--- config.mk ---
export PLATFORM = asap7
export DESIGN_NAME = cbr_sequencer
export DESIGN_NICKNAME = d
export VERILOG_FILES = /design/src/rtl/cbr_sequencer.sv
export SDC_FILE = /design/constraint.sdc
export NUM_CORES = 1
export LEC_CHECK = 0
export BUFFER_PORTS_ARGS = -buffer_cell BUFx4_ASAP7_75t_R
export CAP_MARGIN = 20
export CORE_ASPECT_RATIO = 1.1
export CORE_MARGIN = 1
export CORE_UTILIZATION = 53
export CORNER = BC
export DETAILED_ROUTE_END_ITERATION = 16
export GPL_TIMING_DRIVEN = 0
export HOLD_SLACK_MARGIN = 2.0
export PLACE_DENSITY_LB_ADDON = 0.05
export REMOVE_ABC_BUFFERS = 1
export SLEW_MARGIN = 20
export SYNTH_ARGS = -nofsm -noshare
export SYNTH_HDL_FRONTEND = slang
export SYNTH_SLANG_ARGS = --single-unit
--- constraint.sdc ---
# times in ps, capacitances in fF
create_clock -name clk -period 250 [get_ports clk]
set_input_delay 37.5 -clock clk [delete_from_list [all_inputs] [get_ports clk]]
set_output_delay 37.5 -clock clk [all_outputs]
set_load 1 [all_outputs]
--- src/rtl/cbr_sequencer.sv ---
// Control-flow command sequencer: turns decoded JMP/CALL/RET/HALT/SOFT_RST into cpu_control
// commands and runs CALL/RET as byte-wide stack accesses. Optional checks: CBR_STACK_CHECK_EN.
module cbr_sequencer #(
  parameter int unsigned ADDR_W     = 12,
  parameter int unsigned STACK_PAGE = 0,
  parameter logic [7:0]  SP_INIT    = 8'hFF
) (
  input  logic              clk,
  input  logic              reset_,
  input  logic              dec_valid,
  input  logic [2:0]        dec_op,
  input  logic [ADDR_W-1:0] dec_target,
  input  logic [ADDR_W-1:0] pc_ret,
  input  logic              idecode_en,
  output logic [6:0]        decode2cpu_ctrl_cmd,
  output logic [ADDR_W-1:0] branch_target,
  output logic              mem_req,
  output logic              mem_we,
  output logic [ADDR_W-1:0] mem_addr,
  output logic [7:0]        mem_wdata,
  input  logic [7:0]        mem_rdata,
  input  logic              mem_ack,
  output logic [7:0]        sp,
  output logic              stack_err,
  output logic              busy
);

`ifdef CBR_STACK_CHECK_EN
  localparam bit CheckEn = 1'b1;
`else
  localparam bit CheckEn = 1'b0;
`endif

  localparam logic [ADDR_W-9:0] Page  = (ADDR_W-8)'(STACK_PAGE);
  localparam logic [7:0]        SpUfl = SP_INIT - 8'd2;

  // {call, branch, ret, soft_rst, halted, exec_en, fetch_en}
  localparam logic [6:0] CmdFetch  = 7'b0000001;
  localparam logic [6:0] CmdExec   = 7'b0000011;
  localparam logic [6:0] CmdHalt   = 7'b0000100;
  localparam logic [6:0] CmdSoft   = 7'b0001000;
  localparam logic [6:0] CmdRet    = 7'b0010000;
  localparam logic [6:0] CmdBranch = 7'b0100000;
  localparam logic [6:0] CmdCall   = 7'b1000000;

  localparam logic [2:0] OpJmp  = 3'b001;
  localparam logic [2:0] OpCall = 3'b010;
  localparam logic [2:0] OpRet  = 3'b011;
  localparam logic [2:0] OpHalt = 3'b100;
  localparam logic [2:0] OpSoft = 3'b101;

  typedef enum logic [2:0] {
    StIdle, StPushHi, StPushLo, StPopLo, StPopHi, StBranch, StHalt
  } state_e;

  state_e            state_q, state_d;
  logic [7:0]        sp_q, sp_d;
  logic              err_q, err_d;
  logic [ADDR_W-1:0] tgt_q, tgt_d;
  logic [ADDR_W-1:0] ret_q, ret_d;
  logic [7:0]        mem_byte;
  logic              accept;
  logic              ovf, ufl;

  assign accept = dec_valid & idecode_en & (state_q == StIdle);
  assign ovf    = CheckEn && (sp_q <= 8'd1);
  assign ufl    = CheckEn && (sp_q > SpUfl);

  always_comb begin
    state_d             = state_q;
    sp_d                = sp_q;
    err_d               = err_q;
    tgt_d               = tgt_q;
    ret_d               = ret_q;
    decode2cpu_ctrl_cmd = CmdFetch;
    branch_target       = tgt_q;
    mem_req             = 1'b0;
    mem_we              = 1'b0;
    mem_byte            = sp_q;
    mem_wdata           = 8'h00;

    case (state_q)
      StIdle: begin
        if (accept) begin
          case (dec_op)
            OpJmp: begin
              decode2cpu_ctrl_cmd = CmdBranch;
              branch_target       = dec_target;
            end
            OpCall: begin
              if (ovf) begin
                decode2cpu_ctrl_cmd = CmdHalt;
                err_d               = 1'b1;
                state_d             = StHalt;
              end else begin
                decode2cpu_ctrl_cmd = CmdCall;
                tgt_d               = dec_target;
                ret_d               = pc_ret;
                state_d             = StPushHi;
              end
            end
            OpRet: begin
              if (ufl) begin
                decode2cpu_ctrl_cmd = CmdHalt;
                err_d               = 1'b1;
                state_d             = StHalt;
              end else begin
                decode2cpu_ctrl_cmd = CmdRet;
                state_d             = StPopLo;
              end
            end
            OpHalt: begin
              decode2cpu_ctrl_cmd = CmdHalt;
              state_d             = StHalt;
            end
            OpSoft: begin
              decode2cpu_ctrl_cmd = CmdSoft;
              sp_d                = SP_INIT;
              err_d               = 1'b0;
            end
            default: decode2cpu_ctrl_cmd = CmdExec;
          endcase
        end
      end
      StPushHi: begin
        decode2cpu_ctrl_cmd = CmdCall;
        mem_req             = 1'b1;
        mem_we              = 1'b1;
        mem_wdata           = 8'(ret_q >> 8);
        if (mem_ack) begin
          sp_d    = sp_q - 8'd1;
          state_d = StPushLo;
        end
      end
      StPushLo: begin
        decode2cpu_ctrl_cmd = CmdCall;
        mem_req             = 1'b1;
        mem_we              = 1'b1;
        mem_wdata           = ret_q[7:0];
        if (mem_ack) begin
          sp_d    = sp_q - 8'd1;
          state_d = StBranch;
        end
      end
      StPopLo: begin
        decode2cpu_ctrl_cmd = CmdRet;
        mem_req             = 1'b1;
        mem_byte            = sp_q + 8'd1;
        if (mem_ack) begin
          tgt_d[7:0] = mem_rdata;
          sp_d       = sp_q + 8'd1;
          state_d    = StPopHi;
        end
      end
      StPopHi: begin
        decode2cpu_ctrl_cmd = CmdRet;
        mem_req             = 1'b1;
        mem_byte            = sp_q + 8'd1;
        if (mem_ack) begin
          // High byte lands above the low byte already popped; excess bits drop off.
          tgt_d   = ADDR_W'({mem_rdata, tgt_q[7:0]});
          sp_d    = sp_q + 8'd1;
          state_d = StBranch;
        end
      end
      StBranch: begin
        decode2cpu_ctrl_cmd = CmdBranch;
        state_d             = StIdle;
      end
      StHalt: decode2cpu_ctrl_cmd = CmdHalt;
      default: state_d = StIdle;
    endcase
  end

  always_ff @(posedge clk or negedge reset_) begin
    if (!reset_) begin
      state_q <= StIdle;
      sp_q    <= SP_INIT;
      err_q   <= 1'b0;
      tgt_q   <= '0;
      ret_q   <= '0;
    end else begin
      state_q <= state_d;
      sp_q    <= sp_d;
      err_q   <= err_d;
      tgt_q   <= tgt_d;
      ret_q   <= ret_d;
    end
  end

  assign mem_addr  = {Page, mem_byte};
  assign sp        = sp_q;
  assign stack_err = err_q;
  assign busy      = (state_q != StIdle);

endmodule

# Yosys cells after proc, flatten, opt, wreduce, memory -nomap -nowiden
# Cells that the tools add are included.
# totals
output_inout_bits	51
input_bits	40
elab_cells	73
reg_bits	35
# op_classes
bitwise	4
addsub	2
muxes	27
n_eq_ne	21
n_reduce_logical	14
# op_table
operator	count
$mux 12	6
$pmux 7 s5	2
$mux 8	6
$pmux 8 s3	2
$pmux 8 s2	1
$eq 3x3->1 const B	5
$pmux 3 s5	1
$eq 3x2->1 const B	4
$mux 3	4
$ne 2x1->1 const B	5
$reduce_and 5->1	2
$pmux 3 s3	1
$add 8x1->8 const B	1
$ne 2x2->1 const B	4
$pmux 4 s2	1
$sub 8x1->8 const B	1
$mux 7	1
$eq 3x1->1 const B	2
$reduce_and 6->1	1
$reduce_bool 3->1	2
$reduce_or 2->1	3
$ne 4x1->1 const B	1
$reduce_and 4->1	1
$reduce_bool 2->1	2
other kinds (6)	9

# Depth between registers and ports, before layout
# Gate-level depths: netlist of the first run.
# logic_depth
ltp_word	4
ltp_mapped	7
mapped_depth_nobuf	6

# Least setup slack after synthesis of the first run
# Ideal clock, no wire load.
# synth_path
kind	register -> output
from	register state_q[1]
to	output port branch_target[10]
path_slack_ps	26.8
arrival_ps	185.7
path_buffers	2
stages_incl_launch_ff	7
required_time_ps	212.5
path_cell_list	DFFASRHQNx1 -> AND5x2 -> AND3x1 -> BUFx2 -> BUFx2 -> NOR2x1 -> AO21x1
# synth_between
elab_chain_cells	4
# synth_rtl
item	line_no	rtl
start: declaration	56	state_e state_q, state_d;
start signal: assignment	177	state_q <= StIdle;
start signal: assignment	183	state_q <= state_d;
$logic_not 3->1 (*)	65, 82	
$and 1x1->1	65	assign accept = dec_valid & idecode_en & (state_q == StIdle);
$mux 12	84	if (accept) begin
$mux 12 (*)	82	case (state_q)
end: declaration	16	output logic [ADDR_W-1:0] branch_target,
# Every way passes the cells marked *; elsewhere a longest branch is shown, timed or not.

# Worst setup path in the final report of the first run
# layout_path
from	register state_q[1]
to	output port mem_addr[3]
# layout_between
elab_chain_cells	3
elab_cells_between_ends	4
classes_between	eq/ne (2); mux (1); reduce/logical (1)
# layout_rtl
item	line_no	rtl
$eq 3x3->1 / $eq 3x2->1 (equally long branches)	82	
$reduce_or 2->1 (no line) (*)	--	
$mux 8 (*)	--	
end: declaration	19	output logic [ADDR_W-1:0] mem_addr,
# Marks and branches as above.

==> results_dict.tcl, run 1 <==
set metrics [dict create \
    cts_buffers 5 \
    synth_top_area_frac 0.347 \
    synth_seq_area_share 0.347 \
    cap_violations 0 \
    antenna_left 0 \
    drc 0 \
    dieArea_sq_um 110 \
    mostFrequentLayoutCell "BUFx4" \
    netlist_instances 292 \
    area.growth.synth_to_final_pct 39.8 \
    synth_comb_area_leader "compound AO/OA/AOI/OAI gates" \
    cts_sinks 35 \
    worst_path_max_delay_cell "DFFASRHQNx1" \
    maxSlewHeadroom 0.676 \
    m3_length_microns 454 \
    ys_types 36 \
    core_area_sq_um 69.5 \
    routedLengthm2_microns 298 \
    maxSlewViolCount 0 \
    final_nets 470 \
    yosys.area_share.adder 0 \
    path_class "reg2out" \
    finalHoldViolCount 0 \
    ios 91 \
    cts_tree "built" \
    fmax_mhz 3930 \
    rsz0062_at_grt "true" \
    gp_routability_congestion 0.540 \
    numPlacedInstances 452 \
    slowest_delay_ps 58 \
    reg2reg_depth 8 \
    holdBufCountCts 0 \
    skew_ps 3.29 \
    worst_pin_slew_ps 104 \
    cp_data_required_time_ps 213 \
    worstPathCellList "BUFx3 > OAI21x1 > NAND2x2 > OR3x1 > OR2x2 > XNOR2x2 > BUFx6f" \
    port_buffers 85 \
    r2r_setup_slack_ps 11 \
    wirelength_microns 936 \
    wl_m4_microns 140 \
    yosysTopAreaCell "DFFASRHQNx1" \
    r2r-start "state_q[1]$_DFFE_PN0P_" \
    cp.buffers_inverters 2 \
    synth_compound_area_frac 0.274 \
    synth_xor_area_frac 0.0335 \
    critPathMaxFanout 5 \
    grt_max_degree 36 \
    wl_per_cell_microns 1.89 \
    synth-simple-area-share 0.261 \
    route.vias.total 3406 \
    multi_input_comb_area_sq_um 22.7 \
    htree_levels 2 \
    nFillCells 371 \
    grt_usage 0.102 \
    netlist_area_sq_um 38.3 \
    syn_avg_cell_area_sq_um 0.131 \
    setup_viol 11 \
    drive_above_1_share 0.421 \
    finalWorstSetupSlack_ps -4.22 \
    layout_common_cells "BUFx4 (64), NOR2x1 (40), AO21x1 (38)" \
    clk_pin_slew_ps 24 \
    layoutNonFillerInstCount 494 \
    fp.dieW_microns 10.1 \
    overflow 0 \
    power_mw 2.16 \
    start_kind "register" \
    worst_setup_path_end_kind "output port" \
    powerDensity_mw_per_mm2 40400 \
    r2r-end "sp[1]$_DFFE_PN1P_" \
    violations "negative setup slack" \
    status "finished with violations" \
    diodes 0 \
    synth.area.top_cells "DFFASRHQNx1 (35%), NOR2x1 (9.1%), AO21x1 (8.9%), BUFx2 (4.0%), OAI22x1 (3.4%)" \
    top_signal_layer_used "M5" \
    dp_hpwl_microns 620 \
    crit_arrival_ps 217 \
    layout_min_cycle_time_ps 254 \
    grt_pass1_wl_mm 1.46 \
    ys_ff_latch 35 \
    post-route-period-util 1.02 \
    holdWs_ps 9.35 \
    die-height_microns 10.9 \
    clk_latency_ps 38 \
    clock_path_buffers 2 \
    grt_pass1_vias 3178 \
    ys_warn_count 1 \
    p_leak_nw 30.8 \
    clockRootBuffer "BUFx2" \
    vias_per_cell 6.89 \
    peakVddDrop_mv 9.63 \
    dr.pass1.iters 4 \
    num_rows 32 \
    initial_core_util 0.551 \
    seqCellArea_sq_um 13.3 \
    hold_class "in2async" \
    drt_iter0_drc 72 \
    post-place-ws_ps -88.3 \
    crit_family "flip-flops" \
]
-- where the power goes --
part / leakage (nW) / internal, mW / switching (mW)
Combinational: 26.0 / 0.890 / 0.630
Sequential: 4.23 / 0.381 / 0.119
Clock: 0.598 / 0.0718 / 0.0707
-- cell type report --
class	instances	area share
timing repair buffer	117	0.228
tap	64	0.0349
tie	40	0.0327
clock buffer	7	0.0144
inverter	19	0.0169
sequential	35	0.248
multi-input combinational	212	0.425
-- worst max path at each step --
stage                                 startpoint                   end  slack [ps]  depth (start not counted)
after floorplan           state_q[2]$_DFFE_PN0P_  tgt_q[0]$_DFFE_PN0P_         -55                          5
after global placement    state_q[2]$_DFFE_PN0P_  tgt_q[5]$_DFFE_PN0P_         -89                          5
after detailed placement  state_q[2]$_DFFE_PN0P_  tgt_q[4]$_DFFE_PN0P_         -88                          5
after CTS                 state_q[1]$_DFFE_PN0P_           mem_addr[3]          -2                          7
after global routing      state_q[1]$_DFFE_PN0P_           mem_addr[3]         -10                          7
final                     state_q[1]$_DFFE_PN0P_           mem_addr[3]          -4                          7
-- what timing repair did --
action,CTS,global route
gates cloned,3,0
setup endpoints to repair,58,31
setup buffers,26,6
pin swaps,12,15
gates resized for setup,25,21
-- metrics by stage --
| stage | util | setup TNS, ps | instance area [sq um] |
|---|---|---|---|
| after detailed placement | 0.694 | -2348 | 48.2 |
| after global placement | 0.694 | -2339 | 48.2 |
| after CTS | 0.755 | -3.05 | 52.5 |
| final | 0.770 | -19.7 | 53.5 |
| after floorplan | - | -991 | 37.7 |
| after global routing | 0.770 | -144 | 53.5 |
-- registers in the layout (all words and copies together), names as in the netlist --
register,flops
sp,8
ret_q,12
tgt_q,12
state_q,3
-- kinds of logic after synthesis --
kind of cell,count (synthesis)
DFF,35
other,2
and+or+nand+nor,107
buffers and inverters,46
xor gates and xnor gates,8
AOI/OAI and AO/OA,94
-- cells in the mapped netlist (all sizes together) --
cell type,instances
AOI211,1
NAND2,12
OAI21,8
OR5,2
AND4,7
AND3,10
AO32,1
XOR2,1
INV,19
TIELO,1
TIEHI,1
AND5,3
OR3,12
OAI22,9
NAND3,1
OA21,10
DFFASRHQN,35
AND2,12
BUF,27
AO221,8
OR4,2
NOR2,40
AO21,39
OA211,4
XNOR2,7
OA222,1
OR2,6
AO31,1
AOI21,9
AOI22,3
-- layer usage --
metal / track usage / up-vias
M6: 0 / 0
M7: 0 / -
M3: 0.199 / 322
M4: 0.0418 / 57
M1: - / 1258
M2: 0.229 / 1769
M5: 0.0334 / 0
(Power assumes the default switching activity.)
==> run 2, diff against run 1 <==
--- a/config.mk
+++ b/config.mk
@@ -7,7 +7,7 @@
 export LEC_CHECK = 0
 export BUFFER_PORTS_ARGS = -buffer_cell BUFx4_ASAP7_75t_R
 export CAP_MARGIN = 20
-export CORE_ASPECT_RATIO = 1.1
+export CORE_ASPECT_RATIO = 1.75
 export CORE_MARGIN = 1
 export CORE_UTILIZATION = 53
 export CORNER = BC
==> run 2 against run 1 <==
Against the previous run: the run still ends with negative setup slack unresolved; largest power group unchanged; critical path type unchanged; sequential cell count stayed put; core utilization is 0.48 points higher; final area is 2.1% higher; clock skew is 0.71 ps lower; worst hold slack worse by 6.4 ps; count of clock-buffer cells in the layout is 1 higher.
==> results_dict.tcl, run 2 (same netlist as run 1, synthesis figures left out) <==
set metrics [dict create \
    switchingPower_mw 0.822 \
    gp_routability_congestion 0.567 \
    maxSlewHeadroom 0.681 \
    cap_violations 0 \
    setup_viol 17 \
    clk_latency_ps 42 \
    holdBufCountCts 0 \
    wl_per_cell_microns 1.83 \
    numPlacedInstances 470 \
    pwr-share-comb 0.684 \
    nFillCells 383 \
    clk_pin_slew_ps 17 \
    core_area_sq_um 70.5 \
    path_class "reg2out" \
    clockPowerShare 0.092 \
    grt_max_degree 36 \
    r2r_setup_slack_ps 5 \
    finalWorstSetupSlack_ps -6.50 \
    worst_pin_slew_ps 102 \
    cts_buffers 5 \
    overflow 0 \
    grt_pass1_wl_mm 1.50 \
    rsz0062_at_grt "true" \
    critPathMaxFanout 5 \
    ios 91 \
    drt_iter0_drc 61 \
    antenna_left 0 \
    maxSlewViolCount 0 \
    r2r-end "tgt_q[6]$_DFFE_PN0P_" \
    layout_min_cycle_time_ps 257 \
    route.vias.total 3368 \
    fp.dieW_microns 8.42 \
    cts_tree "built" \
    finalHoldViolCount 0 \
    cts_sinks 35 \
    area.growth.synth_to_final_pct 42.7 \
    violations "negative setup slack" \
    final_nets 474 \
    power_mw 2.21 \
    port_buffers 85 \
    reg2reg_depth 7 \
    start_kind "register" \
    powerDensity_mw_per_mm2 40500 \
    fmax_mhz 3900 \
    dp_hpwl_microns 631 \
    diodes 0 \
    drc 0 \
    skew_ps 2.58 \
    p_int_mw 1.39 \
    mostFrequentLayoutCell "BUFx4" \
    post-place-ws_ps -88.8 \
    p_leak_nw 31.3 \
    peakVddDrop_mv 9.10 \
    hold_class "in2async" \
    seqPwrFrac 0.225 \
    num_rows 41 \
    worst_setup_path_end_kind "output port" \
    crit_arrival_ps 219 \
    p_sw_frac 0.371 \
    grt_usage 0.105 \
    place_area_sq_um 48.7 \
    dieArea_sq_um 112 \
    dr.pass1.iters 3 \
    layout_common_cells "BUFx4 (71), NOR2x1 (40), AO21x1 (38)" \
    finish.instance_area_sq_um 54.6 \
    cp_data_required_time_ps 213 \
    wirelength_microns 947 \
    finalSetupTns_ps -45.7 \
    grt_pass1_vias 3222 \
    r2r-start "state_q[1]$_DFFE_PN0P_" \
    clock_path_buffers 2 \
    post-route-period-util 1.03 \
    initial_core_util 0.543 \
    htree_levels 2 \
    vias_per_cell 6.51 \
    clockRootBuffer "BUFx4" \
    die-height_microns 13.2 \
    drive_above_1_share 0.425 \
    status "finished with violations" \
    layoutNonFillerInstCount 517 \
]
run 2: changes by cell type in the layout (fill, tap and decap cells not counted):
cell,previous run,this run
BUFx12,1,3
BUFx2,5,0
BUFx3,28,33
BUFx4,64,71
BUFx4f,15,16
BUFx6f,10,6
BUFx8,1,0
INVx1,16,17
INVx2,2,1
run 2: worst max-delay path by stage:
| stage | start | to | slack [ps] | cells after the start |
|---|---|---|---|---|
| 3_5_place_dp | state_q[2]$_DFFE_PN0P_ | tgt_q[6]$_DFFE_PN0P_ | -89 | 5 |
| 3_3_place_gp | state_q[2]$_DFFE_PN0P_ | tgt_q[6]$_DFFE_PN0P_ | -89 | 5 |
| 5_1_grt | state_q[1]$_DFFE_PN0P_ | mem_addr[3] | -12 | 7 |
| 4_1_cts | state_q[1]$_DFFE_PN0P_ | mem_addr[3] | -5 | 7 |
| 2_1_floorplan | state_q[2]$_DFFE_PN0P_ | tgt_q[0]$_DFFE_PN0P_ | -55 | 5 |
| 6_report | state_q[1]$_DFFE_PN0P_ | mem_addr[3] | -7 | 7 |
run 2: power groups by stage:
stage / Clock (mW) / Combinational (mW) / Sequential [mW]
3_3_place_gp: 0 / 1.20 / 0.572
4_1_cts: 0.204 / 1.45 / 0.496
6_report: 0.203 / 1.51 / 0.497
3_5_place_dp: 0 / 1.21 / 0.574
2_1_floorplan: 0 / 0.824 / 0.554
5_1_grt: 0.209 / 1.57 / 0.503
run 2: area by class of cell:
type                            instances  area, sq um  share of cell area
Tie cell                               40         1.75              0.0320
Inverter                               19        0.889              0.0163
Clock buffer                            8         1.21              0.0222
Multi-Input combinational cell        212         22.7               0.416
Timing Repair Buffer                  121         12.4               0.226
Sequential cell                        35         13.3               0.243
Tap cell                               82         2.39              0.0438
run 2: per-stage QoR:
stage | hold WS [ps] | utilization
floorplan | 11.7 | -
global placement | 40.5 | 0.691
detailed placement | 40.9 | 0.691
CTS | 6.16 | 0.758
global route | 4.74 | 0.774
finish | 2.91 | 0.774
run 2: critical path: stages (launching register included):
cell and delay, ps:
DFFASRHQNx1 57, BUFx3 22, OAI21x1 15, NAND2x2 9, OR3x1 23, OR2x2 18, XNOR2x2 21, BUFx6f 11
run 2: timing repair:
action                     CTS  global route
cloned                       3             0
pin swaps                   14             9
resized for setup           20            19
setup buffers               28             8
setup endpoints to repair   60            32
run 2: routing by layer:
| metal | global-route usage | share of wire | routed length, microns | vias up |
|---|---|---|---|---|
| M7 | 0 | 0 | 0 | - |
| M6 | 0 | 0 | 0 | 0 |
| M4 | 0.0329 | 0.093 | 88 | 66 |
| M3 | 0.229 | 0.53 | 502 | 231 |
| M1 | - | - | - | 1267 |
| M2 | 0.200 | 0.31 | 294 | 1802 |
| M5 | 0.0522 | 0.065 | 62 | 2 |
==> run 3, diff against run 2 <==
--- a/config.mk
+++ b/config.mk
@@ -11,6 +11,7 @@
 export CORE_MARGIN = 1
 export CORE_UTILIZATION = 53
 export CORNER = BC
+export CTS_BUF_LIST = BUFx8_ASAP7_75t_R BUFx16f_ASAP7_75t_R
 export DETAILED_ROUTE_END_ITERATION = 16
 export GPL_TIMING_DRIVEN = 0
 export HOLD_SLACK_MARGIN = 2.0
==> run 3 against run 2 <==
Against the previous run: the flow now finishes without violations; final area is 2.0% lower; die area stayed put; maximum frequency is 3.2% higher; first-iteration DRC count is 15% higher; critical path type unchanged; critical endpoint is now mem_addr[5].
==> results_dict.tcl, run 3 (same netlist as run 1, synthesis figures left out) <==
set metrics [dict create \
    status "finished clean" \
    core_area_sq_um 70.5 \
    gp_routability_congestion 0.567 \
    fmax_mhz 4020 \
    overflow 0 \
    route.vias.total 3303 \
    die-height_microns 13.2 \
    fp.dieW_microns 8.42 \
    m3_length_microns 492 \
    layout_common_cells "BUFx4 (82), NOR2x1 (40), AO21x1 (38)" \
    clock_path_buffers 2 \
    layout_min_cycle_time_ps 249 \
    drc 0 \
    mostFrequentLayoutCell "BUFx4" \
    p_leak_nw 30.1 \
    dieArea_sq_um 112 \
    routedLengthm2_microns 281 \
    cts_buffers 5 \
    cts_tree "built" \
    clk_latency_ps 36 \
    power_mw 2.13 \
    diodes 0 \
    path_class "reg2out" \
    holdBufCountCts 0 \
    post-route-period-util 0.994 \
    wl_per_cell_microns 1.81 \
    wirelength_microns 927 \
    place_area_sq_um 48.7 \
    critPathMaxFanout 5 \
    post-place-ws_ps -88.8 \
    area.growth.synth_to_final_pct 39.8 \
    clk_pin_slew_ps 12 \
    rsz0062_at_grt "true" \
    finish.instance_area_sq_um 53.5 \
    grt_usage 0.105 \
    num_rows 41 \
    holdWs_ps 9.29 \
    hold_class "in2async" \
    initial_core_util 0.543 \
    finish.utilization 0.759 \
    vias_per_cell 6.44 \
    maxSlewViolCount 0 \
    worst_setup_path_end_kind "output port" \
    maxSlewHeadroom 0.680 \
    ios 91 \
    setup_viol 0 \
    cp_data_required_time_ps 213 \
    cts_sinks 35 \
    drt_iter0_drc 70 \
    htree_levels 2 \
    powerDensity_mw_per_mm2 39800 \
    wl_m4_microns 92 \
    drive_above_1_share 0.418 \
    antenna_left 0 \
    finalWorstSetupSlack_ps 1.43 \
    grt_max_degree 36 \
    peakVddDrop_mv 8.41 \
    port_buffers 85 \
    final_nets 470 \
    clockRootBuffer "BUFx8" \
    start_kind "register" \
    cap_violations 0 \
    crit_arrival_ps 211 \
    dp_hpwl_microns 631 \
    skew_ps 1.93 \
    grt_pass1_vias 3213 \
    worst_pin_slew_ps 102 \
    dr.pass1.iters 4 \
    finalHoldViolCount 0 \
    grt_pass1_wl_mm 1.49 \
]
run 3: cell types whose count changed in the layout (fill, tap and decap cells not counted), sizes merged:
cell	previous run	this run
INV	19	22
BUF	129	122
run 3: final cells by class:
| class | count | area, sq um |
|---|---|---|
| Tie cell | 40 | 1.75 |
| Clock inverter | 3 | 0.175 |
| Multi-Input combinational cell | 212 | 22.6 |
| Sequential cell | 35 | 13.3 |
| Inverter | 19 | 0.875 |
| Timing Repair Buffer | 117 | 11.6 |
| Fill cell | 393 | 17.0 |
| Clock buffer | 5 | 0.875 |
| Tap cell | 82 | 2.39 |
run 3: worst paths after layout:
kind	start	endpoint	slack (ps)	cells past startpoint
max	state_q[1]$_DFFE_PN0P_	mem_addr[5]	1	7
min	reset_	tgt_q[3]$_DFFE_PN0P_	9	1
max reg2reg	state_q[1]$_DFFE_PN0P_	tgt_q[1]$_DFFE_PN0P_	10	7
min reg2reg	tgt_q[8]$_DFFE_PN0P_	tgt_q[8]$_DFFE_PN0P_	41	1
max in group asynchronous	reset_	sp[6]$_DFFE_PN1P_	194	1
min in group clk	pc_ret[1]	ret_q[1]$_DFFE_PN0P_	19	2
run 3: what timing repair did:
item,in CTS,in global routing
pin swaps,8,7
setup buffers,27,5
gates resized for setup,8,7
setup endpoints to repair,58,17
gates cloned,3,0
run 3: worst max-delay path, stage by stage, from the launching register on:
cell and delay [ps]:
DFFASRHQNx1 54, BUFx3 20, OAI21x1 12, NAND2x2 13
BUFx3 16, OR2x2 16, XNOR2x2 24, BUFx4 18
run 3: metal layers:
metal / up-vias / global-route usage / share of wire
M5: 0 / 0.0530 / 0.066
M7: - / 0 / 0
M4: 62 / 0.0356 / 0.099
M3: 207 / 0.226 / 0.53
M2: 1775 / 0.196 / 0.30
M1: 1259 / - / -
M6: 0 / 0 / 0
run 3: power breakdown:
part	total [mW]	internal (mW)	switching [mW]
Clock	0.170	0.0942	0.0762
Combinational	1.46	0.851	0.611
Sequential	0.499	0.384	0.115
run 3: metrics by stage:
stage / setup TNS, ps / cells
floorplan: -991 / 303
global placement: -2391 / 470
detailed placement: -2418 / 470
CTS: 0 / 508
global route: -21.4 / 513
finish: 0 / 513
